[config.mk]
export PLATFORM = ihp-sg13g2
export DESIGN_NAME = hrm_ctrl_mc
export DESIGN_NICKNAME = d
export VERILOG_FILES = /design/src/rtl/hrm_ctrl_mc.sv
export SDC_FILE = /design/constraint.sdc
export NUM_CORES = 1
export LEC_CHECK = 0
export BUFFER_PORTS_ARGS = -buffer_cell sg13g2_buf_4
export CELL_PAD_IN_SITES_DETAIL_PLACEMENT = 1
export CELL_PAD_IN_SITES_GLOBAL_PLACEMENT = 1
export CORE_ASPECT_RATIO = 1.1
export CORE_MARGIN = 24
export CORE_UTILIZATION = 25
export CTS_CLUSTER_SIZE = 8
export DETAILED_ROUTE_END_ITERATION = 12
export PLACE_DENSITY_LB_ADDON = 0.25
export SLEW_MARGIN = 20
export SYNTH_ARGS = -nofsm -noshare
export SYNTH_HDL_FRONTEND = slang
export SYNTH_SLANG_ARGS = --single-unit
[constraint.sdc]
create_clock -name clk -period 1.43 [get_ports clk]
set_input_delay 0.2145 -clock clk [delete_from_list [all_inputs] [get_ports clk]]
set_output_delay 0.2145 -clock clk [all_outputs]
set_load 0.01 [all_outputs]
[src/rtl/hrm_ctrl_mc.sv]
// Microcoded control FSM for the HRM instruction set: sequences fetch/decode/execute
// strobes for the datapath and counts retired instructions.
module hrm_ctrl_mc #(
    parameter int unsigned IW    = 8,
    parameter int unsigned CH_W  = 2,
    parameter int unsigned CNT_W = 16
) (
    input  logic                 clk,
    input  logic                 i_rst_n,
    input  logic [IW-1:0]        INSTR,
    input  logic [(2**CH_W)-1:0] inEmpty,
    input  logic [(2**CH_W)-1:0] outFull,
    input  logic                 mem_rdy,
    input  logic                 debug,
    input  logic                 nxtInstr,
    output logic                 wIR,
    output logic                 wR,
    output logic                 srcA,
    output logic                 wM,
    output logic                 wAR,
    output logic                 wPC,
    output logic                 rIn,
    output logic                 wO,
    output logic                 ijump,
    output logic                 branch,
    output logic                 rst,
    output logic                 halt,
    output logic [1:0]           muxR,
    output logic [2:0]           aluCtl,
    output logic [CH_W-1:0]      ch_sel,
    output logic                 retire,
    output logic [CNT_W-1:0]     icount
);

    localparam logic [3:0] OP_INBOX    = 4'h0;
    localparam logic [3:0] OP_OUTBOX   = 4'h1;
    localparam logic [3:0] OP_COPYFROM = 4'h2;
    localparam logic [3:0] OP_COPYTO   = 4'h3;
    localparam logic [3:0] OP_ADD      = 4'h4;
    localparam logic [3:0] OP_SUB      = 4'h5;
    localparam logic [3:0] OP_BUMPP    = 4'h6;
    localparam logic [3:0] OP_BUMPN    = 4'h7;
    localparam logic [3:0] OP_JUMP     = 4'h8;
    localparam logic [3:0] OP_JUMPZ    = 4'h9;
    localparam logic [3:0] OP_JUMPN    = 4'hA;
    localparam logic [3:0] OP_HALT     = 4'hF;

    typedef enum logic [4:0] {
        S_RESET, S_FETCH_I, S_WAIT_KEY, S_LOAD_IR, S_DECODE, S_INBOX, S_OUTBOX,
        S_INCPC, S_INCPC2, S_FETCH_O, S_LOAD_AR, S_READMEM, S_READMEM2, S_LOAD_AR2,
        S_COPYFROM, S_COPYTO, S_ADD, S_SUB, S_BUMPP, S_BUMPN, S_JUMP, S_JUMPZ,
        S_JUMPN, S_HALT
    } state_t;

    typedef struct packed {
        logic       wir;
        logic       wr;
        logic       srca;
        logic       wm;
        logic       war;
        logic       wpc;
        logic       rin;
        logic       wo;
        logic       ijump;
        logic       branch;
        logic       rst;
        logic       halt;
        logic [1:0] mux_r;
        logic [2:0] alu_ctl;
        logic       retire;
    } strobes_t;

    localparam strobes_t OUT_RESET = '{rst: 1'b1, default: '0};

    state_t     state;
    state_t     state_next;
    strobes_t   out_d;
    strobes_t   out_q;
    logic [3:0] opcode;
    logic       indirect;
    logic       in_empty_ch;
    logic       out_full_ch;
    logic       instr_unused;

    assign opcode       = INSTR[IW-1 -: 4];
    assign indirect     = INSTR[IW-5];
    assign ch_sel       = INSTR[CH_W-1:0];
    assign in_empty_ch  = inEmpty[ch_sel];
    assign out_full_ch  = outFull[ch_sel];
    assign instr_unused = ^INSTR;

    // State and Moore strobes are registered together so outputs track the state exactly.
    always_ff @(posedge clk or negedge i_rst_n) begin
        if (!i_rst_n) begin
            state <= S_RESET;
            out_q <= OUT_RESET;
        end else begin
            state <= state_next;
            out_q <= out_d;
        end
    end

    // Retired-instruction counter, saturating at all-ones.
    always_ff @(posedge clk or negedge i_rst_n) begin
        if (!i_rst_n) begin
            icount <= '0;
        end else if (out_q.retire && (icount != {CNT_W{1'b1}})) begin
            icount <= icount + CNT_W'(1);
        end
    end

    // Next-state logic, then the strobe decode of the state being entered.
    always_comb begin
        state_next = state;
        out_d      = '0;

        case (state)
            S_RESET:    state_next = S_FETCH_I;
            S_FETCH_I:  if (mem_rdy) state_next = debug ? S_WAIT_KEY : S_LOAD_IR;
            S_WAIT_KEY: if (nxtInstr) state_next = S_LOAD_IR;
            S_LOAD_IR:  state_next = S_DECODE;
            S_DECODE: begin
                case (opcode)
                    OP_INBOX:  if (!in_empty_ch) state_next = S_INBOX;
                    OP_OUTBOX: if (!out_full_ch) state_next = S_OUTBOX;
                    OP_HALT:   state_next = S_HALT;
                    4'hB, 4'hC, 4'hD, 4'hE: state_next = S_INCPC;
                    default:   state_next = S_INCPC2;
                endcase
            end
            S_INCPC2:   state_next = S_FETCH_O;
            S_FETCH_O: begin
                if (mem_rdy) begin
                    case (opcode)
                        OP_JUMP:  state_next = S_JUMP;
                        OP_JUMPZ: state_next = S_JUMPZ;
                        OP_JUMPN: state_next = S_JUMPN;
                        default:  state_next = S_LOAD_AR;
                    endcase
                end
            end
            S_LOAD_AR: begin
                if (indirect)                  state_next = S_READMEM2;
                else if (opcode == OP_COPYTO)  state_next = S_COPYTO;
                else                           state_next = S_READMEM;
            end
            S_READMEM2: if (mem_rdy) state_next = S_LOAD_AR2;
            S_LOAD_AR2: state_next = (opcode == OP_COPYTO) ? S_COPYTO : S_READMEM;
            S_READMEM: begin
                if (mem_rdy) begin
                    case (opcode)
                        OP_BUMPP:    state_next = S_BUMPP;
                        OP_BUMPN:    state_next = S_BUMPN;
                        OP_COPYFROM: state_next = S_COPYFROM;
                        OP_ADD:      state_next = S_ADD;
                        OP_SUB:      state_next = S_SUB;
                        default:     state_next = S_HALT;
                    endcase
                end
            end
            S_BUMPP, S_BUMPN: state_next = S_COPYTO;
            S_INBOX, S_OUTBOX, S_COPYFROM, S_COPYTO, S_ADD, S_SUB: state_next = S_INCPC;
            S_INCPC, S_JUMP, S_JUMPZ, S_JUMPN: state_next = S_FETCH_I;
            S_HALT:     state_next = S_HALT;
            default:    state_next = S_HALT;
        endcase

        case (state_next)
            S_RESET:    out_d.rst = 1'b1;
            S_LOAD_IR:  out_d.wir = 1'b1;
            S_INCPC: begin
                out_d.wpc    = 1'b1;
                out_d.retire = 1'b1;
            end
            S_INCPC2:   out_d.wpc = 1'b1;
            S_LOAD_AR:  out_d.war = 1'b1;
            S_LOAD_AR2: begin
                out_d.war  = 1'b1;
                out_d.srca = 1'b1;
            end
            S_COPYTO:   out_d.wm   = 1'b1;
            S_OUTBOX:   out_d.wo   = 1'b1;
            S_HALT:     out_d.halt = 1'b1;
            S_INBOX: begin
                out_d.rin   = 1'b1;
                out_d.wr    = 1'b1;
                out_d.mux_r = 2'b00;
            end
            S_COPYFROM: begin
                out_d.wr    = 1'b1;
                out_d.mux_r = 2'b01;
            end
            S_ADD, S_SUB, S_BUMPP, S_BUMPN: begin
                out_d.wr    = 1'b1;
                out_d.mux_r = 2'b11;
                case (state_next)
                    S_SUB:   out_d.alu_ctl = 3'b001;
                    S_BUMPP: out_d.alu_ctl = 3'b010;
                    S_BUMPN: out_d.alu_ctl = 3'b011;
                    default: out_d.alu_ctl = 3'b000;
                endcase
            end
            S_JUMP: begin
                out_d.branch = 1'b1;
                out_d.ijump  = 1'b1;
                out_d.wpc    = 1'b1;
                out_d.retire = 1'b1;
            end
            S_JUMPZ: begin
                out_d.branch  = 1'b1;
                out_d.wpc     = 1'b1;
                out_d.retire  = 1'b1;
                out_d.alu_ctl = 3'b000;
            end
            S_JUMPN: begin
                out_d.branch  = 1'b1;
                out_d.wpc     = 1'b1;
                out_d.retire  = 1'b1;
                out_d.alu_ctl = 3'b100;
            end
            default: ;
        endcase
    end

    assign wIR    = out_q.wir;
    assign wR     = out_q.wr;
    assign srcA   = out_q.srca;
    assign wM     = out_q.wm;
    assign wAR    = out_q.war;
    assign wPC    = out_q.wpc;
    assign rIn    = out_q.rin;
    assign wO     = out_q.wo;
    assign ijump  = out_q.ijump;
    assign branch = out_q.branch;
    assign rst    = out_q.rst;
    assign halt   = out_q.halt;
    assign muxR   = out_q.mux_r;
    assign aluCtl = out_q.alu_ctl;
    assign retire = out_q.retire;

endmodule

# Word-level counts from Yosys, hierarchy flattened
# Cells that the tools add are included.
[word_totals] input_bits=21 ff_bits=39 wordCells=122
[classes] eq_ne=55 mux=34 add_sub_neg=1 n_lt_le_gt_ge=1 reduce_logical=14
[op_table] op="== test 5 bit, second input constant" n=15
[op_table] op="== test 5 x 4 -> 1 bit, second input constant" n=13
[op_table] op="one-hot mux 5 bit (13 select lines)" n=1
[op_table] op="== test 5 x 3 -> 1 bit, second input constant" n=7
[op_table] op="two-way mux 5 bit" n=7
[op_table] op="== test 4 bit, second input constant" n=8
[op_table] op="one-hot mux 5 bit (5 select lines)" n=1
[op_table] op="one-hot mux 5 bit (4 select lines)" n=1
[op_table] op="adder 16 x 1 -> 16 bit, second input constant" n=1
[op_table] op="== test 4 x 3 -> 1 bit, second input constant" n=4
[op_table] op="two-way mux 1 bit" n=16
[op_table] op="!= test 16 bit, second input constant" n=1
[op_table] op="== test 5 x 2 -> 1 bit, second input constant" n=3
[op_table] op="one-hot mux 5 bit (3 select lines)" n=1
[op_table] op="OR reduction 4 bit" n=3
[op_table] op="OR reduction 6 bit" n=2
[op_table] op="logical NOT 5 bit" n=2
[op_table] op="OR reduction 5 bit" n=2
[op_table] op="== test 4 x 2 -> 1 bit, second input constant" n=2
[op_table] op="two-way mux 3 bit" n=2
[op_table] op="one-hot mux 2 bit (3 select lines)" n=1
[op_table] op="one-hot mux 3 bit (2 select lines)" n=1
[op_table] op="== test 5 x 1 -> 1 bit, second input constant" n=1
[op_table] op="binary-select mux 1 bit (select 2 bit)" n=2
[op_table] op="7 further kinds" n=8

# Logic depth before layout (Yosys ltp)
[logic_depth] depth_word=8 depth_mapped=10

# Worst setup path before layout
# OpenSTA, ideal clock, no wires.
[synth_path] path_type="flip-flop to flip-flop" from="register icount[1]" to="register icount[10]" arrival_ns=1.154 path_slack_ns=0.149 required_ns=1.302 stages_incl_launch_ff=9 setup_time_ns=0.128 cell_sequence="dfrbpq_1 -> and4_1 -> and4_1 -> and3_1 -> a21oi_1 -> and2_1 -> buf_2 -> nand4_1 -> xnor2_1"
[synth_via] elab_chain_cells=2 word_cells_on_any_way=3 cone_classes="1 x add/sub; 1 x eq/ne; 1 x reduce/logical"
[synth_rtl] element="start, declared" line="32" text="output logic [CNT_W-1:0] icount"
[synth_rtl] element="start signal, assigned" line="108" text="icount <= icount + CNT_W'(1);"
[synth_rtl] element="parallel branches: the longest is 2 deep, another holds adder 16 x 1 -> 16 bit"
# Parallel ways; which one is timed is not known.
# A chain may end at the register's enable or synchronous reset.

==> results.txt <==
In the global route stage, overall resource usage came out at 0.0436. In this run the horizontal extent of the chip is ~170 um. The max-fanout violation count came to 0. 0 antenna diodes ended up in the layout. The worst setup skew after layout came out at about 0.0019 ns. Metal2 is the most crowded layer. The portion of synthesized cell area occupied by the leading cell type came out at 0.451. The H-tree depth is 3.

The number of antenna violations at the first check in global routing was 0. The worst hold path belongs to the class input pin to async pin. The average via count per standard cell is between 5 and 6. By area the synthesized netlist is led by dfrbpq_1 45%, buf_8 3.9%, nand2b_1 3.9%. The summed negative setup slack over all endpoints came out at 0 ns. The peak clock frequency supported by timing is between 700 and 800 MHz. Summed over all layers, the global routing overflow is 0. The worst setup path is captured at a flop.

The synthesis-stage register bit count came out at 39. The leakage power came out at between 600 and 700 nW. The multi-input gate area in the final layout came out at slightly below 2000 um^2. The final setup violation count came out at 0.

The cell area after technology mapping came out at 4230 um^2. The ratio of cells with drive above 1 in the final layout came out at 0.276. The fraction of Metal2 tracks used by global routing came out at 0.106. The highest ir drop seen on vdd is 15,600 uV. The slew at the pin closest to its max-slew limit came out at between 0.2 and 0.25 ns. At the worst endpoint, the required time is 1.53 ns. The footprint of the flip-flops and latches came out at 1920 um^2.

The net count after synthesis came out at 277. Counting every instance in the synthesized netlist gives 256. The later pin in the worst-skew pair is clocked with a latency of between 0.2 and 0.25 ns. The wire length of the first global-routing pass is ~16 mm. The number of failing hold endpoints at the final stage came out at 0.

The share of the clock period used by the worst path after layout is 0.957. The worst setup path is of the flop to flop kind. Summed over all layers, the routed wires come to about 10 mm. The startpoint kind of the worst setup timing path is a flop. At the end of routability-driven placement, the weighted congestion stood at roughly 0.52. The detail route stage leaves a number of antenna-violating nets equal to 0.

The final net count is 414. For this configuration, the core starts out at a cell density of 0.258. The starting DRC count in detailed routing came out at 61. The Metal3 track demand over resource in global routing is 0.0714. The chip height came out at 185 um.

The max-slew headroom at the worst pin is 0.906. The final count of pins violating max slew came out at 0. The count of maximum capacitance violations is 0. The clock passes through at most 2 buffers. The number of global-route vias before repair is between 2k and 2.5k. The yosys synthesis warning count is 1. The mean routed wirelength per cell came out at around 26 um.

The floorplan has 35 rows. The length of the first detailed-routing pass in iterations came out at 4. The tap cell count came out at 0. In this run the count of I/O pins placed on the die edge is 57. The largest net degree at the start of global routing is 9. The clock transition at the register clock pins on the worst setup and hold paths after CTS is around 0.04 ns. For this run, global-route usage on Metal4 was measured as 0. For this design, the sink count on the clock tree is 39. The total area inside the core boundary comes to between 15,000 and 20,000 um^2.

By instance count, the leading cell after synthesis is dfrbpq_1. The tree is rooted in a buf_4. The portion of the post-synthesis area used by sequential elements is 0.451.

The netlist uses 40 different library cells. The largest area contributor in the synthesized netlist is dfrbpq_1. Among all flip-flop cells after synthesis, the most frequent one is dfrbpq_1.

The number of vias after detailed routing came out at around 2.2k. After synthesis, the most frequently instantiated cells are 39 x dfrbpq_1, 20 x nand2_1, 18 x nand2b_1. TritonCTS built the clock tree. For this run, design rule violations remaining after detail routing come to 0. The total design power came out at about 4.2 mW.

The area of the die came out at approximately 32,000 um^2. The number of buffers created by CTS is 9. The run finished with clean final reports. The number of fill cells is 1,199. Data arrives at the worst endpoint at around 1.5 ns.

In this run the power density over the cells is 736 nW/um^2. Subtracting the final worst setup slack from the clock period gives around 1.4 ns. The average cell area after synthesis came out at ~17 um^2.

The area growth from synthesis to layout is 34.9%. The count of buffers from port buffering came out at between 50 and 60. The detailed-placement wirelength estimate came out at 8.42 mm. The worst-path maximum fanout is 8.
==> cells in the final DEF, fill, tap and decap left out, drive strengths merged <==
cell and count:
buf 152, dfrbpq 39, xnor2 10, and4 5, nand3b 4, or2 4
mux2 1, nand4 12, nor3 10, nor4 1, xor2 3, mux4 2
nor2b 10, nand2b 18, a22oi 4, a21o 2, and2 10, nor2 14
and3 4, o21ai 16, inv 17, or4 1, nand3 9, a21oi 15
tiehi 1, a221oi 5, nand2 21, or3 2
==> worst max-delay path: stages (launching register included) <==
cell	delay [ns]
dfrbpq_2	0.22
buf_8	0.10
nor2_2	0.06
buf_1	0.11
nand4_1	0.13
o21ai_1	0.19
a21oi_2	0.12
buf_1	0.10
or2_2	0.17
nand3_1	0.06
==> per-layer routing <==
metal	part of all wire	wire length, um	vias to the layer above
Metal5	0	0	-
Metal4	0.0082	84	0
Metal3	0.45	4630	17
Metal2	0.54	5520	993
Metal1	-	-	1183
==> metrics by stage <==
step                      instances  setup WS (ns)  hold WS, ns   util  instance area [um^2]
after global routing            392        -0.0550        0.176  0.349                  5710
after CTS                       381        0.00737        0.193  0.338                  5540
after floorplan                 256          0.149        0.294      -                  4230
after global placement          370        -0.0638        0.287  0.328                  5380
final                           392         0.0610        0.203  0.349                  5710
after detailed placement        370        -0.0650        0.287  0.328                  5380
==> cells by family after synthesis <==
group | after synthesis | share of synthesized area
muxes | 3 | 0.0223
other | 1 | 0.00171
xor gates and xnor gates | 13 | 0.0446
DFF | 39 | 0.451
buffers and inverters | 33 | 0.0968
and+or+nand+nor | 125 | 0.282
AOI/OAI and AO/OA | 42 | 0.101
==> final cells by class <==
class                   instances  area share
clock buffers                   9      0.0229
clock inverters                 1    0.000953
inverters                      16      0.0162
multi-input cells             183       0.340
flip-flops and latches         39       0.336
tie cells                       1     0.00127
repair buffers                143       0.283
==> power breakdown <==
part / switching (mW) / internal (mW) / total (mW)
Clock: 0.237 / 0.233 / 0.470
Combinational: 0.905 / 1.00 / 1.91
Sequential: 0.0870 / 1.74 / 1.83
Total: 1.23 / 2.98 / 4.21
==> state kept, by name (all words and copies together), names as in the netlist <==
signal,cells
aluCtl,3
branch,1
halt,1
icount,16
ijump,1
muxR,2
rIn,1
retire,1
rst,1
srcA,1
state,5
wAR,1
wIR,1
wM,1
wO,1
wPC,1
wR,1
==> final timing paths <==
path | start | to | slack [ns] | depth (start not counted)
min in group clk | icount[11] | icount[11] | 0.30 | 1
max in group asynchronous | i_rst_n | aluCtl[2] | 0.81 | 3
setup / recovery | state[4] | wR | 0.06 | 9
hold reg to reg | icount[11] | icount[11] | 0.30 | 1
setup reg to reg | state[4] | wR | 0.06 | 9
hold / removal | i_rst_n | icount[1] | 0.20 | 1
==> timing repair <==
item	in CTS	in global routing
hold buffers	0	0
resized for setup	5	17
setup endpoints to repair	7	14
pin swaps	2	12
gates cloned	0	0
setup buffers	1	11
Power figures use the tool's default switching activity.
